<file path="src/rtl/dmem_pkg.sv">
// Shared types and default widths for the data memory controller.
package dmem_pkg;

    localparam int unsigned ADDR_BITS_DEF = 8;
    localparam int unsigned DATA_BITS_DEF = 8;

    typedef enum logic [1:0] {
        IDLE,
        READ_WAIT,
        WRITE_WAIT,
        RELAY
    } ctrl_state_t;

endpackage

</file>
<file path="src/rtl/rr_arbiter.sv">
// Combinational round-robin arbiter: first requester at or above ptr_i wins, wrapping.
module rr_arbiter #(
    parameter int unsigned NumReq = 4,
    parameter int unsigned IdxW   = (NumReq > 1) ? $clog2(NumReq) : 1
) (
    input  logic [NumReq-1:0] req_i,
    input  logic [IdxW-1:0]   ptr_i,
    output logic [NumReq-1:0] gnt_o,
    output logic [IdxW-1:0]   gnt_idx_o,
    output logic              any_req_o
);

    int unsigned j;

    always_comb begin
        gnt_o     = '0;
        gnt_idx_o = '0;
        any_req_o = 1'b0;
        j         = 0;
        for (int unsigned k = 0; k < NumReq; k++) begin
            j = (32'(ptr_i) + k) % NumReq;
            if (!any_req_o && req_i[j]) begin
                any_req_o = 1'b1;
                gnt_o[j]  = 1'b1;
                gnt_idx_o = IdxW'(j);
            end
        end
    end

endmodule

</file>
<file path="src/rtl/data_mem_controller.sv">
// Round-robin arbiter of per-LSU load/store requests onto one data memory port.
// Optional macro DMEM_CTRL_STATS_EN adds saturating read/write completion counters.
module data_mem_controller
    import dmem_pkg::*;
#(
    parameter int unsigned NUM_CONSUMERS = 4,
    parameter int unsigned ADDR_BITS     = ADDR_BITS_DEF,
    parameter int unsigned DATA_BITS     = DATA_BITS_DEF
) (
    input  logic                              clk,
    input  logic                              reset,
`ifdef DMEM_CTRL_STATS_EN
    output logic [15:0]                       stat_reads,
    output logic [15:0]                       stat_writes,
`endif
    input  logic [NUM_CONSUMERS-1:0]           consumer_read_valid,
    input  logic [NUM_CONSUMERS*ADDR_BITS-1:0] consumer_read_addr,
    output logic [NUM_CONSUMERS-1:0]           consumer_read_ready,
    output logic [NUM_CONSUMERS*DATA_BITS-1:0] consumer_read_data,
    input  logic [NUM_CONSUMERS-1:0]           consumer_write_valid,
    input  logic [NUM_CONSUMERS*ADDR_BITS-1:0] consumer_write_addr,
    input  logic [NUM_CONSUMERS*DATA_BITS-1:0] consumer_write_data,
    output logic [NUM_CONSUMERS-1:0]           consumer_write_ready,
    output logic                              mem_read_valid,
    output logic [ADDR_BITS-1:0]              mem_read_addr,
    input  logic                              mem_read_ready,
    input  logic [DATA_BITS-1:0]              mem_read_data,
    output logic                              mem_write_valid,
    output logic [ADDR_BITS-1:0]              mem_write_addr,
    output logic [DATA_BITS-1:0]              mem_write_data,
    input  logic                              mem_write_ready
);

    localparam int unsigned IdxW = (NUM_CONSUMERS > 1) ? $clog2(NUM_CONSUMERS) : 1;

    ctrl_state_t                              state_q, state_d;
    logic [IdxW-1:0]                          grant_q, grant_d;
    logic [IdxW-1:0]                          rr_ptr_q, rr_ptr_d;
    logic                                     mrv_q, mrv_d;
    logic [ADDR_BITS-1:0]                     mra_q, mra_d;
    logic                                     mwv_q, mwv_d;
    logic [ADDR_BITS-1:0]                     mwa_q, mwa_d;
    logic [DATA_BITS-1:0]                     mwd_q, mwd_d;
    logic [NUM_CONSUMERS-1:0]                 rd_ready_q, rd_ready_d;
    logic [NUM_CONSUMERS-1:0]                 wr_ready_q, wr_ready_d;
    logic [NUM_CONSUMERS-1:0][DATA_BITS-1:0]  rd_data_q, rd_data_d;

    logic [NUM_CONSUMERS-1:0] gnt_oh;
    logic [IdxW-1:0]          gnt_idx;
    logic                     any_req;

    rr_arbiter #(
        .NumReq (NUM_CONSUMERS),
        .IdxW   (IdxW)
    ) u_arb (
        .req_i     (consumer_read_valid | consumer_write_valid),
        .ptr_i     (rr_ptr_q),
        .gnt_o     (gnt_oh),
        .gnt_idx_o (gnt_idx),
        .any_req_o (any_req)
    );

    always_comb begin
        state_d    = state_q;
        grant_d    = grant_q;
        rr_ptr_d   = rr_ptr_q;
        mrv_d      = mrv_q;
        mra_d      = mra_q;
        mwv_d      = mwv_q;
        mwa_d      = mwa_q;
        mwd_d      = mwd_q;
        rd_ready_d = rd_ready_q;
        wr_ready_d = wr_ready_q;
        rd_data_d  = rd_data_q;
        unique case (state_q)
            IDLE: begin
                if (any_req) begin
                    grant_d = gnt_idx;
                    // Read wins over write within the granted consumer.
                    if (|(gnt_oh & consumer_read_valid)) begin
                        mrv_d   = 1'b1;
                        mra_d   = consumer_read_addr[gnt_idx*ADDR_BITS +: ADDR_BITS];
                        state_d = READ_WAIT;
                    end else begin
                        mwv_d   = 1'b1;
                        mwa_d   = consumer_write_addr[gnt_idx*ADDR_BITS +: ADDR_BITS];
                        mwd_d   = consumer_write_data[gnt_idx*DATA_BITS +: DATA_BITS];
                        state_d = WRITE_WAIT;
                    end
                end
            end
            READ_WAIT: begin
                if (mem_read_ready) begin
                    rd_data_d[grant_q]  = mem_read_data;
                    rd_ready_d[grant_q] = 1'b1;
                    mrv_d               = 1'b0;
                    state_d             = RELAY;
                end
            end
            WRITE_WAIT: begin
                if (mem_write_ready) begin
                    wr_ready_d[grant_q] = 1'b1;
                    mwv_d               = 1'b0;
                    state_d             = RELAY;
                end
            end
            RELAY: begin
                if ((rd_ready_q[grant_q] && !consumer_read_valid[grant_q]) ||
                    (wr_ready_q[grant_q] && !consumer_write_valid[grant_q])) begin
                    rd_ready_d = '0;
                    wr_ready_d = '0;
                    rr_ptr_d   = (grant_q == IdxW'(NUM_CONSUMERS - 1)) ? '0 : grant_q + 1'b1;
                    state_d    = IDLE;
                end
            end
            default: state_d = IDLE;
        endcase
    end

    always_ff @(posedge clk) begin
        if (reset) begin
            state_q    <= IDLE;
            grant_q    <= '0;
            rr_ptr_q   <= '0;
            mrv_q      <= 1'b0;
            mra_q      <= '0;
            mwv_q      <= 1'b0;
            mwa_q      <= '0;
            mwd_q      <= '0;
            rd_ready_q <= '0;
            wr_ready_q <= '0;
            rd_data_q  <= '0;
        end else begin
            state_q    <= state_d;
            grant_q    <= grant_d;
            rr_ptr_q   <= rr_ptr_d;
            mrv_q      <= mrv_d;
            mra_q      <= mra_d;
            mwv_q      <= mwv_d;
            mwa_q      <= mwa_d;
            mwd_q      <= mwd_d;
            rd_ready_q <= rd_ready_d;
            wr_ready_q <= wr_ready_d;
            rd_data_q  <= rd_data_d;
        end
    end

    assign mem_read_valid       = mrv_q;
    assign mem_read_addr        = mra_q;
    assign mem_write_valid      = mwv_q;
    assign mem_write_addr       = mwa_q;
    assign mem_write_data       = mwd_q;
    assign consumer_read_ready  = rd_ready_q;
    assign consumer_write_ready = wr_ready_q;
    assign consumer_read_data   = rd_data_q;

`ifdef DMEM_CTRL_STATS_EN
    logic [15:0] stat_reads_q, stat_reads_d;
    logic [15:0] stat_writes_q, stat_writes_d;

    // Counted on entry to RELAY, i.e. when the memory handshake completes.
    always_comb begin
        stat_reads_d  = stat_reads_q;
        stat_writes_d = stat_writes_q;
        if (state_q == READ_WAIT && mem_read_ready && stat_reads_q != 16'hFFFF) begin
            stat_reads_d = stat_reads_q + 16'd1;
        end
        if (state_q == WRITE_WAIT && mem_write_ready && stat_writes_q != 16'hFFFF) begin
            stat_writes_d = stat_writes_q + 16'd1;
        end
    end

    always_ff @(posedge clk) begin
        if (reset) begin
            stat_reads_q  <= '0;
            stat_writes_q <= '0;
        end else begin
            stat_reads_q  <= stat_reads_d;
            stat_writes_q <= stat_writes_d;
        end
    end

    assign stat_reads  = stat_reads_q;
    assign stat_writes = stat_writes_q;
`endif

endmodule

</file>
<file path="config.mk">
export PLATFORM = asap7
export DESIGN_NAME = data_mem_controller
export DESIGN_NICKNAME = d
export VERILOG_FILES = /design/src/rtl/dmem_pkg.sv /design/src/rtl/rr_arbiter.sv /design/src/rtl/data_mem_controller.sv
export SDC_FILE = /design/constraint.sdc
export NUM_CORES = 1
export LEC_CHECK = 0
export BUFFER_PORTS_ARGS = -buffer_cell BUFx2_ASAP7_75t_R
export CELL_PAD_IN_SITES_DETAIL_PLACEMENT = 1
export CELL_PAD_IN_SITES_GLOBAL_PLACEMENT = 2
export CORE_MARGIN = 1.2
export CORE_UTILIZATION = 30
export CORNER = BC
export CTS_CLUSTER_DIAMETER = 15
export DETAILED_ROUTE_END_ITERATION = 10
export PLACE_DENSITY_LB_ADDON = 0.1
export SLEW_MARGIN = 20
export SYNTH_ARGS = -nofsm -noshare
export SYNTH_HDL_FRONTEND = slang
export SYNTH_SLANG_ARGS = --single-unit
</file>
<file path="constraint.sdc">
# times in ps, capacitances in fF
create_clock -name clk -period 263 [get_ports clk]
set_input_delay 39.45 -clock clk [delete_from_list [all_inputs] [get_ports clk]]
set_output_delay 39.45 -clock clk [all_outputs]
set_load 0.5 [all_outputs]
</file>
==> metrics, run 1 <==
status finished clean; Clock transition at path regs between 15 and 20 ps; slowest CP cell DFFHQNx1; Clock Tree Buf Depth 2; chip height roughly 16 µm; Netlist Area Pre-Place approximately 59 µm²; Net Sw Frac around a third; most frequent cells after synthesis 77 x AND2x2, 75 x INVx1, 72 x DFFHQNx1, 39 x OR3x1, 38 x AO21x1; flops & latches, synth 72; Mapped Nets approximately 630; drt initial violations 60; Final Max Tran Viols 0; number of CTS-inserted buffers 9; worst vdd ir approximately 4.7 mV; Post-Syn Instances between 500 and 600; vias per cell between 6 and 7; Max Cap Viol 0; critical path class reg2reg; CTS tree done; Rel. slew slack 65.5%; # nets final 791; Util after Layout 39.4%; core outline area 193 µm²; RSZ-0062 raised after global routing no; wirelength, routed approximately 1800 µm; Fmax approximately 3.9 GHz; Tmin final 258 ps; Ys Warns 1; most common cell in the netlist AND2x2; area growth from synthesis to final layout 28.0%; # H-tree levels 3; Initial DRT Pass Iterations 3; TNS Setup 0 ps; Routability Congestion between 0.5 and 0.6; DR WL/cell ~2.3 µm; synthesized area per cell approximately 0.12 µm²; worst hold path class in2reg; required time worst endpoint 309 ps; P_sw between 0.4 and 0.5 mW; period utilization a little over nine tenths; combinational share of power 34.5%; Setup Buffers After CTS 0; # IOs around 180; async set-or-reset flop fraction in the synthesized netlist 0%; starting density of the core a little under a third; CP arrival around 300 ps; top post-synthesis cells by area DFFHQNx1 35%, AND2x2 11%, OA211x2 7.3%; Top FF cell, synth DFFHQNx1; Clk Tree Root Cell BUFx4; PortBufs between 150 and 200; clk_skew ~2.3 ps; Final Hold Viols 0; flop2flop setup slack 5 ps; GR Util All Layers 7.90%; cell taking the most area after synthesis DFFHQNx1; Clock Power Share 26.1%; ANT cells 0; Slew @ Worst Pin about 110 ps; worst skew pair latency ~47 ps; CP peak stage delay just under 60 ps; row count 51; largest net degree at the start of global routing 50; Setup crit end kind flop; Synth top area share around 35%; Int Pwr between 0.9 and 1 mW; global-route wire length before repair between 2000 and 3000 µm; Fill cells between 1000 and 1500; # clock sinks between 70 and 80; Post-route DRC 0; worst-path cell chain AND2x2 > AO222x2 > OR3x1 > BUFx6f > AND3x1 > OR4x1 > AO22x2; worst hold margin roughly 13 ps; Distinct cells, synth 28; DRT antenna net count 0; global route overflow 0; ratio of cells with drive above 1 in the final layout between 50% and 60%; CTS Hold Buffers Added 0; number of global-route vias before repair 5296; CP Launch Type flop; Die X around 16 µm; # setup viols final 0; DP Wirelength ~1400 µm; full die area around 270 µm²; P per Cell Area roughly 19000 nW/µm²; sequential share of the synthesized area approximately 35%; sequential fraction of design power 39.4%; leakage power roughly 52 nW; via count between 5000 and 6000; Crit Path Max Fanout between 40 and 50
## logic make-up (layout without fill, tap and decap cells)
kind of cell           count (synthesis)  count (layout)  share of synthesized area (%)
and+or+nand+nor                      195             195                           29.2
DFF                                   72              72                           35.4
buffers and inverters                110             281                           10.3
AOI/OAI and AO/OA                    132             132                           25.1
## power by group through the flow
stage | Clock (mW) | Sequential (mW) | Combinational (mW)
2_1_floorplan | 0 | 0.565 | 0.370
3_3_place_gp | 0 | 0.576 | 0.493
3_5_place_dp | 0 | 0.576 | 0.496
4_1_cts | 0.376 | 0.559 | 0.497
5_1_grt | 0.386 | 0.562 | 0.520
6_report | 0.370 | 0.559 | 0.490
## routing by layer
| metal | vias to the layer above | global-route usage, % | routed length [µm] |
|---|---|---|---|
| M1 | 2073 | - | - |
| M2 | 2741 | 17.6 | 744 |
| M3 | 291 | 15.3 | 803 |
| M4 | 107 | 2.68 | 155 |
| M5 | 0 | 2.97 | 101 |
| M6 | 0 | 0 | 0 |
| M7 | - | 0 | 0 |
## final cells by class
type                            count  area (µm²)  area share, %
Sequential cell                    72        21.0           27.7
Timing Repair Buffer              189        14.1           18.6
Clock inverter                      4       0.350          0.461
Clock buffer                       12        1.91           2.51
Multi-Input combinational cell    327        32.2           42.4
Inverter                           76        3.34           4.40
Tap cell                          102        2.97           3.92
## timing repair
action | 4_1_cts | 5_1_grt
hold endpoints to repair | 0 | 0
resized for setup | 0 | 1
endpoints found under the setup margin | 0 | 4
## cell usage in the layout (no fill, tap or decap), drive strengths merged, types with 7 or more instances in the layout
cell type / synthesis / layout
DFFHQN: 72 / 72
AOI21: 7 / 7
OA21: 11 / 11
NAND2: 15 / 15
AO32: 17 / 17
INV: 76 / 80
NOR2: 12 / 12
AND2: 77 / 77
AND3: 36 / 36
AO21: 38 / 38
AO22: 8 / 8
BUF: 34 / 201
OR3: 39 / 39
OR4: 9 / 9
OA211: 37 / 37
## worst paths after layout
| path | from | end | depth (start not counted) |
|---|---|---|---|
| setup / recovery | rr_ptr_q[1]$_SDFFE_PP0P_ | mem_read_addr[1]$_SDFFE_PP0P_ | 7 |
| hold / removal | mem_read_data[7] | consumer_read_data[15]$_SDFFE_PP0P_ | 2 |
| setup reg to reg | rr_ptr_q[1]$_SDFFE_PP0P_ | mem_read_addr[1]$_SDFFE_PP0P_ | 7 |
| hold reg to reg | consumer_read_ready[0]$_SDFFE_PP0P_ | consumer_read_ready[0]$_SDFFE_PP0P_ | 1 |
## sequential cells by signal, summed over array words and instances, names as in the netlist
signal and count:
consumer_read_data 32, consumer_read_ready 4, consumer_write_ready 4, grant_q 2, mem_read_addr 8, mem_read_valid 1, mem_write_addr 8, mem_write_data 8
mem_write_valid 1, rr_ptr_q 2, state_q 2
## worst max-delay path: cells and delay by family (launching register included)
family,cells,cell delay (ps)
simple gates,4,103
flops,1,58
compound gates,2,49
buf+inv,1,19
## per-stage QoR
step	power (mW)	std cells	area (µm²)	worst slack, ps
after floorplan	0.935	509	59.4	41.0
after global placement	1.07	766	73.7	18.3
after detailed placement	1.07	766	73.7	14.9
after CTS	1.43	782	75.9	19.9
after global routing	1.47	782	75.9	2.45
final	1.42	782	75.9	4.99
Power figures use the tool's default switching activity.
==> inputs of run 2 (changes only) <==
--- a/config.mk
+++ b/config.mk
@@ -5,12 +5,14 @@
 export SDC_FILE = /design/constraint.sdc
 export NUM_CORES = 1
 export LEC_CHECK = 0
+export ABC_AREA = 1
 export BUFFER_PORTS_ARGS = -buffer_cell BUFx2_ASAP7_75t_R
 export CELL_PAD_IN_SITES_DETAIL_PLACEMENT = 1
 export CELL_PAD_IN_SITES_GLOBAL_PLACEMENT = 2
 export CORE_MARGIN = 1.2
-export CORE_UTILIZATION = 30
+export CORE_UTILIZATION = 31
 export CORNER = BC
+export CTS_BUF_LIST = BUFx16f_ASAP7_75t_R
 export CTS_CLUSTER_DIAMETER = 15
 export DETAILED_ROUTE_END_ITERATION = 10
 export PLACE_DENSITY_LB_ADDON = 0.1
==> run 2 against run 1 <==
Register-to-register slack got worse by 4 ps; sequential cell count unchanged; worst setup slack got worse by 3.9 ps; largest power group is now the clock network.
==> metrics, run 2 <==
Crit Path Max Fanout 8; Netlist Area Pre-Place slightly above 70 µm²; Fill cells roughly 1600; Die X approximately 18 µm; # nets final 946; Post-Syn Instances approximately 630; full die area between 300 and 400 µm²; CP Launch Type flop; # H-tree levels 3; Setup crit end kind flop; sequential share of the synthesized area 29.3%; Routability Congestion around 0.54; Tmin final about 260 ps; ratio of cells with drive above 1 in the final layout roughly 36%; number of CTS-inserted buffers 9; adder-cell share of the synthesized area 0%; Final Hold Viols 0; dpl cells 922; Mapped Nets 747; P per Cell Area between 15000 and 20000 nW/µm²; chip height approximately 18 µm; Initial DRT Pass Iterations 4; area of the multi-input gates between 40 and 50 µm²; Hold Startpoint reset; max reg flops 32; number of global-route vias before repair 6078; most frequent cells in the layout 181 x BUFx2, 160 x NAND2x1, 99 x INVx1, 99 x AOI21x1, 72 x DFFHQNx1; WHS Endpoint rr_ptr_q[1]$_SDFFE_PP0P_; GR Util All Layers 7.73%; most common cell in the netlist NAND2x1; # IOs 182; commonest non-fill, non-tap cell in the layout BUFx2; CP arrival roughly 290 ps; worst vdd ir about 6.6 mV; required time worst endpoint roughly 290 ps; xor and xnor area share after synthesis 0.447%; via count approximately 6000; Placed Instance Area roughly 89 µm²; top post-synthesis cells by area DFFHQNx1 29%, NAND2x1 20%, AOI21x1 16%; Clock transition at path regs roughly 11 ps; global-route wire length before repair ~3000 µm; Util after Layout between 40 and 50%; Hold Path Cell Cnt 2; Clk Tree Root Cell BUFx16f; DRT antenna net count 0; flops & latches, synth 72; # setup viols final 0; register area between 20 and 25 µm²; r2r worst-path depth 13; RSZ-0062 raised after global routing yes; Synth top area share 29.3%; wirelength, routed 1940 µm; compound-gate portion of the synthesized area around 33%; vias per cell between 6 and 7; row count 55; Design Area, Final 95.3 µm²; global route overflow 0; CTS Hold Buffers Added 0; Final Max Tran Viols 0; clk_skew slightly above 3 ps; leakage power 62.7 nW; drt initial violations 57; async set-or-reset flop fraction in the synthesized netlist 0%; area growth from synthesis to final layout 32.8%; worst skew pair latency between 30 and 40 ps; worst hold margin about 26 ps; main combinational cell family by area after synthesis compound AO/OA/AOI/OAI gates; largest net degree at the start of global routing 37; simple-gate portion of the synthesized area between 20% and 30%; Post-route DRC 0; cell taking the most area after synthesis DFFHQNx1; Max Cap Viol 0; Fmax ~3.8 GHz; synthesized area per cell approximately 0.11 µm²; # clock sinks 72; R2R Path End mem_write_data[0]$_SDFFE_PP0P_; Ys Warns 1; pre-CTS setup slack about 1.3 ps; Distinct cells, synth 24; Critical Path Start rr_ptr_q[0]$_SDFFE_PP0P_; core outline area approximately 220 µm²; starting density of the core between 30% and 40%; final std cells w/o fill 945; DR WL/cell 2.06 µm; Clock Tree Buf Depth 2; status finished clean; CTS tree done; Top FF cell, synth DFFHQNx1; Slew @ Worst Pin 69.9 ps; ANT cells 0; FF-to-FF Start rr_ptr_q[0]$_SDFFE_PP0P_; worst hold path class in2reg; Rel. slew slack 78.1%; Worst Slack Setup Final about 1.1 ps; PortBufs around 180; most frequent cells after synthesis 168 x NAND2x1, 99 x AOI21x1, 99 x INVx1, 72 x DFFHQNx1, 43 x OAI21x1; critical path class reg2reg; DP Wirelength between 1500 and 2000 µm; period utilization between 90 and 100%; flop2flop setup slack 1 ps
## run 2: final cells by class
class,count,area share [%]
multi-input combinational,421,45.9
clock buffer,11,3.70
inverter,101,4.70
clock inverter,5,1.27
sequential,72,22.0
tap,110,3.37
timing repair buffer,225,19.0
## run 2: worst max path at each step
| stage | end | slack [ps] | depth (start not counted) |
|---|---|---|---|
| detailed placement | mem_read_addr[4]$_SDFFE_PP0P_ | 1 | 13 |
| CTS | mem_write_data[0]$_SDFFE_PP0P_ | 2 | 13 |
| floorplan | mem_write_addr[2]$_SDFFE_PP0P_ | 4 | 14 |
| global route | mem_write_data[6]$_SDFFE_PP0P_ | -9 | 13 |
| finish | mem_write_data[0]$_SDFFE_PP0P_ | 1 | 13 |
| global placement | mem_write_data[0]$_SDFFE_PP0P_ | 3 | 13 |
## run 2: stage by stage
step / total power [mW] / setup TNS [ps]
final: 1.74 / 0
after detailed placement: 1.11 / 0
after floorplan: 0.951 / 0
after CTS: 1.73 / 0
after global routing: 1.79 / -170
after global placement: 1.11 / 0
## run 2: cells by family (layout without fill, tap and decap cells)
kind of cell | count (synthesis) | in the layout
flops | 72 | 72
buf+inv | 138 | 342
compound gates | 205 | 205
simple gates | 214 | 214
xor+xnor | 2 | 2
## run 2: what timing repair did
action                     4_1_cts  5_1_grt
setup endpoints to repair        0       24
setup buffers                    0        5
resized for setup                0       24
hold endpoints to repair         0        0
## run 2: worst max-delay path, stage by stage (launching register included)
cell and delay (ps):
DFFHQNx1 49, BUFx3 20, XNOR2x2 27, AOI21x1 15
NOR2x2 16, BUFx3 17, OAI21x1 10, AOI21x1 16
INVx3 19, BUFx6f 20, NAND2x1 8, NAND2x1 11
NAND2x1 8, AOI21x1 9
## run 2: metal layers
metal	up-vias	track usage, %	routed length, µm
M2	3126	16.5	768
M7	-	0	1
M5	2	2.52	84
M3	272	14.6	880
M6	2	0	0
M1	2413	-	-
M4	91	4.35	208
## run 2: where the power goes
| part | total [mW] | internal, mW | switching, mW |
|---|---|---|---|
| registers | 0.545 | 0.515 | 0.0301 |
| clock network | 0.622 | 0.397 | 0.226 |
| logic | 0.570 | 0.240 | 0.330 |
